$ cat config.mk
export PLATFORM = ihp-sg13g2
export DESIGN_NAME = fifo_wr_arbiter
export DESIGN_NICKNAME = d
export VERILOG_FILES = /design/src/rtl/fifo_wr_arbiter.sv
export SDC_FILE = /design/constraint.sdc
export NUM_CORES = 1
export LEC_CHECK = 0
export ABC_AREA = 1
export BUFFER_PORTS_ARGS = -buffer_cell sg13g2_buf_2
export CORE_AREA = 20 20 83 86
export DETAILED_ROUTE_END_ITERATION = 7
export DIE_AREA = 0 0 103 106
export PLACE_DENSITY = 0.75
export RECOVER_POWER = 50
export SLEW_MARGIN = 20
export SYNTH_ARGS = -nofsm -noshare
export SYNTH_HDL_FRONTEND = slang
export SYNTH_SLANG_ARGS = --single-unit
$ cat constraint.sdc
create_clock -name wclk -period 1.2 [get_ports wclk]
set_clock_uncertainty 0.05 [all_clocks]
set_input_delay 0.12 -clock wclk [delete_from_list [all_inputs] [get_ports wclk]]
set_output_delay 0.12 -clock wclk [all_outputs]
set_load 0.1 [all_outputs]
$ cat src/rtl/fifo_wr_arbiter.sv
// Round-robin arbiter sharing the async FIFO write port among NREQ valid/ready requesters, bursts up to BURST beats.
// 1-cycle arbitration in IDLE then combinational pass-through; wfull stalls the grant in place, with ready and winc held low.
module fifo_wr_arbiter #(
    parameter int DSIZE = 8,
    parameter int NREQ  = 4,
    parameter int BURST = 4,
    localparam int IW   = $clog2(NREQ),
    localparam int CW   = $clog2(BURST + 1)
) (
    input  logic                    wclk,
    input  logic                    wrst_n,
    input  logic [NREQ-1:0]         req_valid,
    input  logic [NREQ*DSIZE-1:0]   req_data,
    input  logic [NREQ-1:0]         req_last,
    output logic [NREQ-1:0]         req_ready,
    input  logic                    wfull,
    output logic                    winc,
    output logic [DSIZE-1:0]        wdata,
    output logic [IW-1:0]           gnt_id,
    output logic                    busy
);

    typedef enum logic {IDLE, GRANT} state_t;

    state_t          state, state_nxt;
    logic [IW-1:0]   rr_ptr, rr_ptr_nxt;
    logic [IW-1:0]   gnt_q, gnt_nxt;
    logic [CW-1:0]   beat_cnt, beat_cnt_nxt;

    logic [IW-1:0]   pick;
    logic            any_valid;
    logic            gnt_valid;
    logic            gnt_last;
    logic [DSIZE-1:0] gnt_data;
    logic            accept;
    logic            release_gnt;
    logic [CW-1:0]   beat_cnt_inc;

    always_ff @(posedge wclk or negedge wrst_n) begin
        if (!wrst_n) begin
            state    <= IDLE;
            rr_ptr   <= '0;
            gnt_q    <= '0;
            beat_cnt <= '0;
        end else begin
            state    <= state_nxt;
            rr_ptr   <= rr_ptr_nxt;
            gnt_q    <= gnt_nxt;
            beat_cnt <= beat_cnt_nxt;
        end
    end

    // Search upward from rr_ptr with wrap; the first hit in rotated order wins.
    always_comb begin
        logic [IW:0] sum;
        logic [IW-1:0] idx;
        pick      = '0;
        any_valid = 1'b0;
        sum       = '0;
        idx       = '0;
        for (int i = 0; i < NREQ; i++) begin
            sum = {1'b0, rr_ptr} + (IW+1)'(i);
            if (sum >= (IW+1)'(NREQ)) begin
                sum = sum - (IW+1)'(NREQ);
            end
            idx = sum[IW-1:0];
            if (!any_valid && req_valid[idx]) begin
                any_valid = 1'b1;
                pick      = idx;
            end
        end
    end

    always_comb begin
        gnt_valid = 1'b0;
        gnt_last  = 1'b0;
        gnt_data  = '0;
        for (int i = 0; i < NREQ; i++) begin
            if (gnt_q == IW'(i)) begin
                gnt_valid = req_valid[i];
                gnt_last  = req_last[i];
                gnt_data  = req_data[i*DSIZE +: DSIZE];
            end
        end
    end

    always_comb begin
        accept = (state == GRANT) && gnt_valid && !wfull;
        winc   = accept;
        wdata  = accept ? gnt_data : '0;
        busy   = (state == GRANT);
        gnt_id = gnt_q;
        for (int i = 0; i < NREQ; i++) begin
            req_ready[i] = (state == GRANT) && (gnt_q == IW'(i)) && !wfull;
        end
    end

    always_comb begin
        state_nxt    = state;
        rr_ptr_nxt   = rr_ptr;
        gnt_nxt      = gnt_q;
        beat_cnt_nxt = beat_cnt;
        beat_cnt_inc = beat_cnt + CW'(1);
        release_gnt  = 1'b0;
        case (state)
            IDLE: begin
                if (any_valid) begin
                    gnt_nxt      = pick;
                    beat_cnt_nxt = '0;
                    state_nxt    = GRANT;
                end
            end
            GRANT: begin
                // An abandoning requester releases even while the FIFO is full.
                release_gnt = !gnt_valid ||
                              (accept && (gnt_last || beat_cnt_inc == CW'(BURST)));
                if (release_gnt) begin
                    state_nxt    = IDLE;
                    beat_cnt_nxt = '0;
                    rr_ptr_nxt   = (gnt_q == IW'(NREQ - 1)) ? '0 : gnt_q + IW'(1);
                end else if (accept) begin
                    beat_cnt_nxt = beat_cnt_inc;
                end
            end
            default: begin
                state_nxt = IDLE;
            end
        endcase
    end

endmodule

* Word-level counts from Yosys, hierarchy flattened
Cells that the tools add are included.
** Cells by class
- Add/sub/neg operators :: 9
- Reduce and logical (&&, ||, !) cells :: 25
- Bitwise logic cells :: 1
- Equality and inequality tests :: 6
- Magnitude comparators :: 8
- Mux-type cells :: 41
** Operators by type and width (count)
- 2-to-1 mux 8 bit :: 5
- 2-to-1 mux 1 bit :: 18
- 2-to-1 mux 2 bit :: 9
- logical AND 1 bit :: 14
- < comparator 2 x 3 -> 1 bit, second input constant :: 4
- >= comparator 3 bit, second input constant :: 3
- 2-to-1 mux 3 bit :: 3
- binary-select mux 1 bit (select 2 bit) :: 4
- subtractor 2 x 1 -> 2 bit, second input constant :: 4
- adder 2 x 2 -> 3 bit, second input constant :: 2
- case mux 3 bit (2 select lines) :: 1
- AND reduction 2 bit :: 3
- logical NOT 1 bit :: 5
- == test 2 bit, second input constant :: 2
- adder 2 x 1 -> 3 bit, second input constant :: 1
- adder 3 x 1 -> 3 bit, second input constant :: 1
- == test 3 bit, second input constant :: 1
- >= comparator 2 x 3 -> 1 bit, second input constant :: 1
- inequality test 3 x 1 -> 1 bit, second input constant :: 1
- adder 2 x 1 -> 2 bit, second input constant :: 1
- == test 2 x 1 -> 1 bit, second input constant :: 1
- logical NOT 2 bit :: 1
- logical OR 1 bit :: 2
- inequality test 2 bit, second input constant :: 1
- other kinds (2) :: 2
** Word-level totals
- Word-level logic and storage cells :: 94
- Output and inout port bits :: 16
- Register bits :: 8
- Input port bits :: 43

* Logic depth before layout (Yosys ltp)
Gate-level depths: netlist of the first run.
- Depth in word-level cells :: 16
- Gate-level depth with buffers :: 12
- Mapped depth without buffers :: 11

* Least setup slack after synthesis of the first run
Ideal clock, no wire load.
- Path type :: register to output
- From :: reg gnt_q[1] (netlist: gnt_id[1])
- To :: out wdata[0]
- Path slack :: -1013 ps
- Arrival :: 2043 ps
- Buffers on the path :: 1
- Required time :: 1030 ps
- Stages on the path, launching flop included :: 10
- Cells stage by stage :: dfrbpq_1 > buf_8 > nand2_2 > nor2_1 > nor2_1 > nand2_2 > inv_2 > nor2_2 > inv_2 > a21oi_1
** Between the ends
- Cells in the longest elaborated chain, start to end :: 8
- Elaborated cells on any way between the ends :: 15
- Classes of those cells :: eq/ne: 3; mux: 9; reduce/logical: 3
** RTL lines
- start, declared :: line 27 : logic [IW-1:0] gnt_q, gnt_nxt;
- start signal, assigned :: line 48 : gnt_q <= gnt_nxt;
- logical NOT 2 bit :: line 79 : if (gnt_q == IW'(i)) begin
- 2-to-1 mux 1 bit (3 in series) :: line 79
- 2-to-1 mux 1 bit * :: line 79
- logical AND 1 bit * (2 in series) :: line 88 : accept = (state == GRANT) && gnt_valid && !wfull;
- net winc :: line 17 : output logic winc,
- 2-to-1 mux 8 bit * :: line 90 : wdata = accept ? gnt_data : '0;
- end, declared :: line 18 : output logic [DSIZE-1:0] wdata,
The timed path passes the listed nets; every way through them passes the cells marked *.

* Final worst setup path of the first run
- From :: reg gnt_q[1] (netlist: gnt_id[1])
- To :: out wdata[4]
** Between the ends
- Cells in the longest elaborated chain, start to end :: 8
- Elaborated cells on any way between the ends :: 15
- Classes of those cells :: eq/ne: 3; mux: 9; reduce/logical: 3
** RTL lines (line)
- logical NOT 2 bit :: 79
- 2-to-1 mux 1 bit (4 in series) :: 79
- logical AND 1 bit (2 in series) :: 88
- 2-to-1 mux 8 bit * :: 90
Every way passes the cells marked *; elsewhere a longest branch is shown, timed or not.

==> out/results.ini, run 1 <==
[setup_path]
r2r_cells=9
end_kind=primary output
worst-path-stages=10
worstSetupPathType=reg2out
crit_fanout=8
crit_required_ns=1.03
r2r-end=rr_ptr[0]
reg2reg_from=gnt_id[0]
critPathTopFamily=simple AND/OR/NAND/NOR gates
critPathLaunchType=flip-flop
worstPathArrival_ns=1.07
cp_cell_sequence=inv_2 -> nand2_2 -> nor2_2 -> nor2_2 -> nand2_2 -> inv_2 -> nor2_2 -> inv_4 -> a21oi_2 -> buf_16
startpoint=gnt_id[1]
r2r_slack_ns=0.07
endpoint=wdata[4]
crit_path_max_incr_delay_ns=0.24
crit_top_cell=nor2_2
cpMaxStageDelayCell=dfrbpq_2
path_buf_inv=4

[yosys]
synth.largest_area_cell=dfrbpq_1
synth_cell_types=21
ys_seq_area_frac=0.236
yosysTopAreaCellShare=0.236
synth.avg_cell_area_um2=11.0
syn_inst=151
ys_warn_count=1
synth_area_leaders=dfrbpq_1 (24%), nand2_1 (13%), a22oi_1 (10%)
syn_area_um2=1660
syn-num-nets=194
synth-seq-cells=8

[floorplanning]
rows=16
die_h_um=106
die_area_um2=10900
tapCellCount=0
initial_core_util=0.441
fp.dieW_um=103
core_area_um2=3770
io_pins=59

[power]
power_density_nw_per_um2=1060
power.leakage_nw=90.4
ir_drop_mv=18.6
p_total_mw=3.01

[timing]
max_freq_ghz=0.803
min_period_over_period=1.04
rsz0062_at_grt=yes
setup_ws_ns=-0.0450
setup_violations=10
hold_viol=0
period_minus_slack_ns=1.24
drv_fanout=0
worst_pin_slew_ns=0.219
max-slew-margin-rel=0.913
slew_viol_final=0

[layout]
drive_gt1_frac=0.466
final_common_cell=buf_2
fin_area_um2=2840
final_cell_mix=buf_2 (50), nand2_1 (29), buf_1 (22)
syn2layout_area_growth_pct=70.9
diodes=0
nets=280

[cts]
htree_levels=1
ctsRootBufferMaster=buf_2
clk_pin_slew_worst_paths_ns=0.05
cts_made_buffers=3
cts_tree=done
cts_sinks=8
holdBufCountCts=0
insertion_delay_ns=0.15
cts_buffer_depth=2

[placement]
port_buffers=58
placement.cell_area_um2=2590
routabilityCongestion=0.566
dp.final_hpwl_um=4520

[grt]
grtUsageTotal=0.0692
grt_max_degree=9
antenna_found_initial=0
grt_first_pass_wirelength_um=8380
overflow=0
first_global_vias=1289

[min_path]
hold_class=in2async

[detailed_routing]
drc=0
drt_iter0_markers=94
wl_per_cell_um=23.1
viasPerCell=5.51
ant_nets=0
first_pass_iters=4
routed_wirelength_um=5460
vias=1300

[run_status]
violations=setup timing
run_status=finished, violations left

[run]
timing.max_cap.violations=0

## logic make-up after synthesis
logic type / share of synthesized area
flip-flops: 0.236
XOR/XNOR: 0.0262
AO/OA/AOI/OAI: 0.204
buffers and inverters: 0.109
AND/OR/NAND/NOR: 0.425
## metal layers
| layer | track usage | routed length [um] | share of wire | vias up |
|---|---|---|---|---|
| Metal2 | 0.197 | 3180 | 0.58 | 597 |
| Metal1 | - | - | - | 674 |
| Metal4 | 0 | 132 | 0.024 | 0 |
| Metal5 | 0 | 0 | 0 | - |
| Metal3 | 0.0951 | 2140 | 0.39 | 29 |
## power breakdown
group	switching (mW)	internal [mW]	total, mW
sequential	0.121	0.525	0.647
clock	0.0567	0.0587	0.115
combinational	1.39	0.860	2.25
total	1.57	1.44	3.01
## stage by stage
step / instances / utilization / setup TNS (ns) / hold WS [ns] / setup slack (ns)
after floorplan: 151 / - / -5.51 / 0.167 / -0.548
after global placement: 214 / 0.688 / 0 / 0.262 / 0.126
after detailed placement: 214 / 0.688 / 0 / 0.267 / 0.0890
after CTS: 235 / 0.738 / -0.0701 / 0.167 / -0.0132
after global routing: 236 / 0.753 / -1.30 / 0.276 / -0.133
final: 236 / 0.753 / -0.349 / 0.262 / -0.0450
## timing repair
item                                    4_1_cts  5_1_grt
setup buffers                                17        2
endpoints found under the setup margin        8       18
gates resized for setup                       8        9
pin swaps                                     5        1
## area by class of cell
| type | instances | area [um^2] |
|---|---|---|
| Clock buffer | 4 | 34.5 |
| Fill cell | 169 | 931 |
| Inverter | 22 | 143 |
| Multi-Input combinational cell | 119 | 1170 |
| Sequential cell | 8 | 397 |
| Timing Repair Buffer | 83 | 1100 |
## worst min-delay path by stage
stage / from / endpoint / slack, ns / cells past startpoint
after global routing: wrst_n / beat_cnt[0] / 0.28 / 1
after CTS: wrst_n / beat_cnt[0] / 0.17 / 1
final: wrst_n / busy / 0.26 / 1
after global placement: beat_cnt[1] / beat_cnt[1] / 0.26 / 2
after floorplan: wrst_n / beat_cnt[0] / 0.17 / 0
after detailed placement: beat_cnt[1] / beat_cnt[1] / 0.27 / 2
## synthesized netlist by cell type
cell type	count
nand2_1	30
nand2b_1	1
inv_1	16
nand3_1	6
nor4_2	1
o21ai_1	2
nand2_2	11
nand4_1	2
dfrbpq_1	8
a21oi_2	2
a22oi_1	16
nor2b_1	4
a21oi_1	13
xnor2_1	2
buf_8	2
nor2_1	20
inv_2	5
xor2_1	1
inv_4	1
nor3_1	3
nor2_2	5
## state kept, by name (all words and copies together) (netlist names)
signal,cells
gnt_id,2
busy,1
rr_ptr,2
beat_cnt,3
Power figures use the tool's default switching activity.
==> run 2: changes to the inputs <==
Settings changed: TNS_END_PERCENT from default to 100.
Clock period 1.2 ns to 1.38 ns, I/O delays scaled along.
==> run 2 against run 1 <==
  * Clock-buffer cell count stayed put
  * Sequential cell count stayed put
  * Clock power is 10% lower
  * Critical endpoint is now wdata[1]
  * First-iteration DRC count is 45% lower
  * Largest power group unchanged
  * Routed wire length is 2.5% lower
  * The run now ends clean
  * Worst hold slack better by 0.012 ns
  * Critical path type unchanged
  * Final cell count is 6.8% lower
  * Sequential share of layout area is 2.5 points higher
==> out/results.ini, run 2 (synthesized netlist as in run 1, its figures left out) <==
[run_status]
run_status=completed  ; was finished, violations left

[setup_path]
reg2reg_from=rr_ptr[0]  ; was gnt_id[0]
cpMaxStageDelayCell=dfrbpq_2  ; unchanged
crit_required_ns=1.19  ; was 1.03 ns
worstSetupPathType=reg2out  ; unchanged
cp_cell_sequence=nand2_2 -> nor2_2 -> nor2_1 -> nand2_2 -> inv_2 -> nor2_2 -> inv_4 -> a21oi_2 -> buf_8  ; was inv_2 -> nand2_2 -> nor2_2 -> nor2_2 -> nand2_2 -> inv_2 -> nor2_2 -> inv_4 -> a21oi_2 -> buf_16
r2r_slack_ns=0.21  ; was 0.07 ns
critPathTopFamily=simple AND/OR/NAND/NOR gates  ; unchanged
r2r-end=gnt_id[0]  ; was rr_ptr[0]
critPathLaunchType=flip-flop  ; unchanged
r2r_cells=9  ; unchanged
path_buf_inv=3  ; was 4
worstPathArrival_ns=1.11  ; was 1.07 ns
end_kind=primary output  ; unchanged
crit_fanout=8  ; unchanged
crit_path_max_incr_delay_ns=0.25  ; was 0.24 ns

[floorplanning]
rows=16  ; unchanged
io_pins=59  ; unchanged
die_area_um2=10900  ; unchanged
die_h_um=106  ; unchanged
initial_core_util=0.441  ; unchanged
tapCellCount=0  ; unchanged
core_area_um2=3770  ; unchanged
fp.dieW_um=103  ; unchanged

[grt]
overflow=0  ; unchanged
antenna_found_initial=0  ; unchanged
grt_max_degree=9  ; unchanged
first_global_vias=1183  ; was 1289
grtUsageTotal=0.0618  ; was 0.0692
grt_first_pass_wirelength_um=7570  ; was 8380 um

[placement]
port_buffers=58  ; unchanged
dp.cells=214  ; unchanged
dp.final_hpwl_um=4430  ; was 4520 um
place_ws_ns=0.158  ; was 0.0890 ns
placement.cell_area_um2=2250  ; was 2590 um^2
routabilityCongestion=0.543  ; was 0.566

[layout]
nets=264  ; was 280
syn2layout_area_growth_pct=44.8  ; was 70.9%
final_common_cell=buf_2  ; unchanged
final_cell_mix=buf_2 (51), nand2_1 (31), nor2_1 (18)  ; was buf_2 (50), nand2_1 (29), buf_1 (22)
stdcell_count=220  ; was 236
diodes=0  ; unchanged
fin_area_um2=2410  ; was 2840 um^2
top_register=beat_cnt  ; unchanged
largest_reg_flops=3  ; unchanged
final_util=0.638  ; was 0.753
drive_gt1_frac=0.432  ; was 0.466
fillerInstances=232  ; was 169

[cts]
cts_made_buffers=3  ; unchanged
cts_sinks=8  ; unchanged
insertion_delay_ns=0.16  ; was 0.15 ns
cts_tree=done  ; unchanged
htree_levels=1  ; unchanged
ctsRootBufferMaster=buf_2  ; unchanged
cts_buffer_depth=2  ; unchanged
clk_pin_slew_worst_paths_ns=0.06  ; was 0.05 ns

[power]
power.leakage_nw=98.1  ; was 90.4 nW
power_density_nw_per_um2=951  ; was 1060 nW/um^2
ir_drop_mv=8.89  ; was 18.6 mV

[min_path]
hold_class=in2async  ; unchanged

[timing]
max_freq_ghz=0.770
worst_pin_slew_ns=0.423  ; was 0.219 ns
min_period_over_period=0.942
setup_violations=0  ; was 10
max-slew-margin-rel=0.831  ; was 0.913
hold_viol=0  ; unchanged
period_minus_slack_ns=1.30
drv_fanout=0  ; unchanged
whs_ns=0.274  ; was 0.262 ns
setup_ws_ns=0.0805  ; was -0.0450 ns
slew_viol_final=0  ; unchanged

[detailed_routing]
viasPerCell=5.65  ; was 5.51
metal4_length_um=162  ; was 132 um
drt_iter0_markers=52  ; was 94
wl_metal2_um=3210  ; was 3180 um
wl_per_cell_um=24.2  ; was 23.1 um
drc=0  ; unchanged
vias=1243  ; was 1300
first_pass_iters=4  ; unchanged
routed_wirelength_um=5320  ; was 5460 um
wl_metal3_um=1950  ; was 2140 um
ant_nets=0  ; unchanged

[run]
timing.max_cap.violations=0  ; unchanged

## run 2: cell count changes in the layout (fill, tap and decap cells not counted), sizes merged
cell  delta
buf     -16
## run 2: power breakdown
group          switching [mW]  total, mW  internal [mW]
registers              0.0914      0.548          0.457
logic                    1.14       1.64          0.496
clock network          0.0521      0.103         0.0511
## run 2: worst max-delay path by stage
| stage | slack (ns) | endpoint | start | depth (start not counted) |
|---|---|---|---|---|
| 6_report | 0.08 | wdata[1] | gnt_id[1] | 9 |
| 5_1_grt | -0.02 | wdata[7] | gnt_id[0] | 9 |
| 4_1_cts | 0.0003 | wdata[7] | gnt_id[0] | 10 |
| 3_5_place_dp | 0.16 | wdata[4] | gnt_id[0] | 10 |
| 3_3_place_gp | 0.19 | wdata[2] | gnt_id[0] | 7 |
| 2_1_floorplan | -0.39 | wdata[0] | gnt_id[1] | 9 |
## run 2: layout make-up
type	count	area (um^2)	share of cell area
inverter	22	142	0.0587
clock buffer	4	34.5	0.0143
multi-input combinational	119	1130	0.470
sequential	8	397	0.165
timing repair buffer	67	704	0.292
## run 2: repair_timing
action / CTS / global route
hold buffers: 0 / 0
setup endpoints to repair: 4 / 8
resized for setup: 4 / 15
setup buffers: 0 / 2
pin swaps: 0 / 1
## run 2: worst register-to-register path, stage delays in order (launching register included)
cell and delay (ns):
dfrbpq_1 0.19, buf_1 0.18, xnor2_1 0.21, inv_1 0.08, nand2_2 0.04, nand2_2 0.06
a21oi_1 0.08, nand2_1 0.05, nand2_1 0.04, nand2_1 0.05
## run 2: through the flow
stage	power [mW]	setup TNS, ns
final	2.29	0
after global placement	2.05	0
after CTS	2.21	0
after global routing	2.44	-0.0523
after floorplan	1.79	-3.53
after detailed placement	2.09	0
## run 2: routing by layer
layer   part of all wire  GRT usage
Metal2              0.60      0.177
Metal4             0.030          0
Metal5                 0          0
Metal3              0.37     0.0849
==> run 3: changes to the inputs <==
==> constraint.sdc (replaced) <==
create_clock -name wclk -period 1.38 [get_ports wclk]
set_clock_uncertainty 0.05 [all_clocks]
set_input_delay 0 -clock wclk [delete_from_list [all_inputs] [get_ports wclk]]
set_output_delay 0 -clock wclk [all_outputs]
set_load 0.1 [all_outputs]
==> run 3 against run 2 <==
  * First-iteration DRC count rose by 9.6%
  * Largest cell class unchanged
  * Critical path depth shrank 2
  * Utilization decreased by 4.2 points
  * Sequential share of layout area is 1.2 points higher
  * Combinational power is 9% lower
  * Maximum frequency rose by 1.4%
  * Global-route usage is 0.096 points lower
  * Design area decreased by 6.6%
  * Non-clock buffer count is 4 lower
  * Clock-buffer cell count did not move
==> out/results.ini, run 3 (synthesized netlist as in run 1, its figures left out) <==
[run_status]
run_status=completed  ; unchanged

[layout]
final_util=0.597  ; was 0.638
drive_gt1_frac=0.421  ; was 0.432
nets=260  ; was 264
top_register=beat_cnt  ; unchanged
stdcell_count=216  ; was 220
syn2layout_area_growth_pct=35.3  ; was 44.8%
final_common_cell=buf_2  ; unchanged
largest_reg_flops=3  ; unchanged
fin_area_um2=2250  ; was 2410 um^2
final_cell_mix=buf_2 (56), nand2_1 (31), nor2_1 (19)  ; was buf_2 (51), nand2_1 (31), nor2_1 (18)
diodes=0  ; unchanged

[grt]
grt_max_degree=9  ; unchanged
antenna_found_initial=0  ; unchanged
grtUsageTotal=0.0609  ; was 0.0618
overflow=0  ; unchanged
grt_first_pass_wirelength_um=7450  ; was 7570 um
first_global_vias=1151  ; was 1183

[cts]
cts_made_buffers=3  ; unchanged
cts_setup_buffers=0  ; unchanged
cts_resized=0  ; was 4
ctsRootBufferMaster=buf_2  ; unchanged
cts_buffer_depth=2  ; unchanged
clk_pin_slew_worst_paths_ns=0.06  ; about the same
holdBufCountCts=0  ; unchanged
cts_sinks=8  ; unchanged
insertion_delay_ns=0.16  ; about the same
htree_levels=1  ; unchanged
cts_tree=done  ; unchanged

[placement]
placement.cell_area_um2=2240  ; was 2250 um^2
dp.final_hpwl_um=4400  ; was 4430 um
routabilityCongestion=0.554  ; was 0.543
port_buffers=58  ; unchanged
dp.cells=212  ; was 214

[power]
p_int_uw=916  ; was 1.00 mW
ir_drop_mv=6.75  ; was 8.89 mV
power_frac_comb=0.696  ; was 0.716
power.share.clock=0.049  ; was 0.045
power_density_nw_per_um2=959  ; was 951 nW/um^2
netSwitchingFraction=0.576  ; was 0.562
seq_power_share=0.254  ; was 0.239
p_switching_mw=1.24  ; was 1.29 mW
power.leakage_nw=104  ; was 98.1 nW

[timing]
max_freq_ghz=0.780  ; was 0.770 GHz
worst_pin_slew_ns=0.424  ; was 0.423 ns
setup_violations=0  ; unchanged
slew_viol_final=0  ; unchanged
rsz0062_at_grt=no
hold_viol=0  ; unchanged
period_minus_slack_ns=1.28  ; was 1.30 ns
drv_fanout=0  ; unchanged
min_period_over_period=0.929  ; was 0.942
max-slew-margin-rel=0.831  ; about the same
whs_ns=0.160  ; was 0.274 ns

[floorplanning]
initial_core_util=0.441  ; unchanged
core_area_um2=3770  ; unchanged
tapCellCount=0  ; unchanged
die_area_um2=10900  ; unchanged
rows=16  ; unchanged
io_pins=59  ; unchanged
fp.dieW_um=103  ; unchanged
die_h_um=106  ; unchanged

[detailed_routing]
ant_nets=0  ; unchanged
viasPerCell=5.57  ; was 5.65
drc=0  ; unchanged
drt_iter0_markers=57  ; was 52
first_pass_iters=4  ; unchanged
wl_per_cell_um=23.1  ; was 24.2 um
vias=1203  ; was 1243
routed_wirelength_um=4990  ; was 5320 um

[setup_path]
worstPathArrival_ns=1.23  ; was 1.11 ns
critPathLaunchType=flip-flop  ; unchanged
worstSetupPathType=reg2out  ; unchanged
end_kind=primary output  ; unchanged
crit_required_ns=1.33  ; was 1.19 ns
crit_fanout=8  ; unchanged

[run]
timing.max_cap.violations=0  ; unchanged

[min_path]
hold_class=in2async  ; unchanged

## run 3: cell types whose count changed in the layout (fill, tap and decap cells not counted)
cell,change
buf_8,-8
nor2_1,+1
inv_2,+1
inv_4,-1
buf_1,-1
nor2_2,-1
buf_2,+5
## run 3: final timing paths
path,to,start,cells past startpoint,slack [ns]
setup / recovery,wdata[7],busy,7,0.1
hold / removal,beat_cnt[2],wrst_n,1,0.16
setup reg to reg,beat_cnt[0],gnt_id[1],8,0.23
hold reg to reg,beat_cnt[0],beat_cnt[0],2,0.29
max in group asynchronous,gnt_id[0],wrst_n,1,1.09
min in group wclk,rr_ptr[1],req_last[1],6,0.17
## run 3: critical path, stage by stage, from the launching register on
cell and delay [ns]:
dfrbpq_2 0.22, inv_2 0.04, nor2_1 0.15, inv_1 0.16
nor2_2 0.11, inv_4 0.08, a21oi_2 0.07, buf_2 0.22
## run 3: through the flow
stage | setup WS (ns) | power, mW | TNS [ns]
finish | 0.0984 | 2.16 | 0
detailed placement | 0.275 | 2.08 | 0
global placement | 0.306 | 2.04 | 0
global route | 0.00746 | 2.31 | 0
floorplan | -0.248 | 1.79 | -1.98
CTS | 0.0844 | 2.19 | 0
## run 3: cell type report
class | instances | area [um^2]
multi-input cells | 119 | 1130
clock buffers | 4 | 34.5
inverters | 22 | 138
flip-flops and latches | 8 | 397
repair buffers | 63 | 553
fillers | 244 | 1520
## run 3: power by group through the flow
stage	registers [mW]	logic (mW)	clock network (mW)
detailed placement	0.554	1.53	0
global route	0.560	1.64	0.118
global placement	0.550	1.49	0
floorplan	0.667	1.12	0
finish	0.550	1.50	0.106
CTS	0.549	1.53	0.110
## run 3: routing by layer
layer   wire length, um  GRT usage  up-vias
Metal4               56          0        0
Metal2             3010      0.173      559
Metal5                0          0        -
Metal1                -          -      632
Metal3             1930     0.0843       12
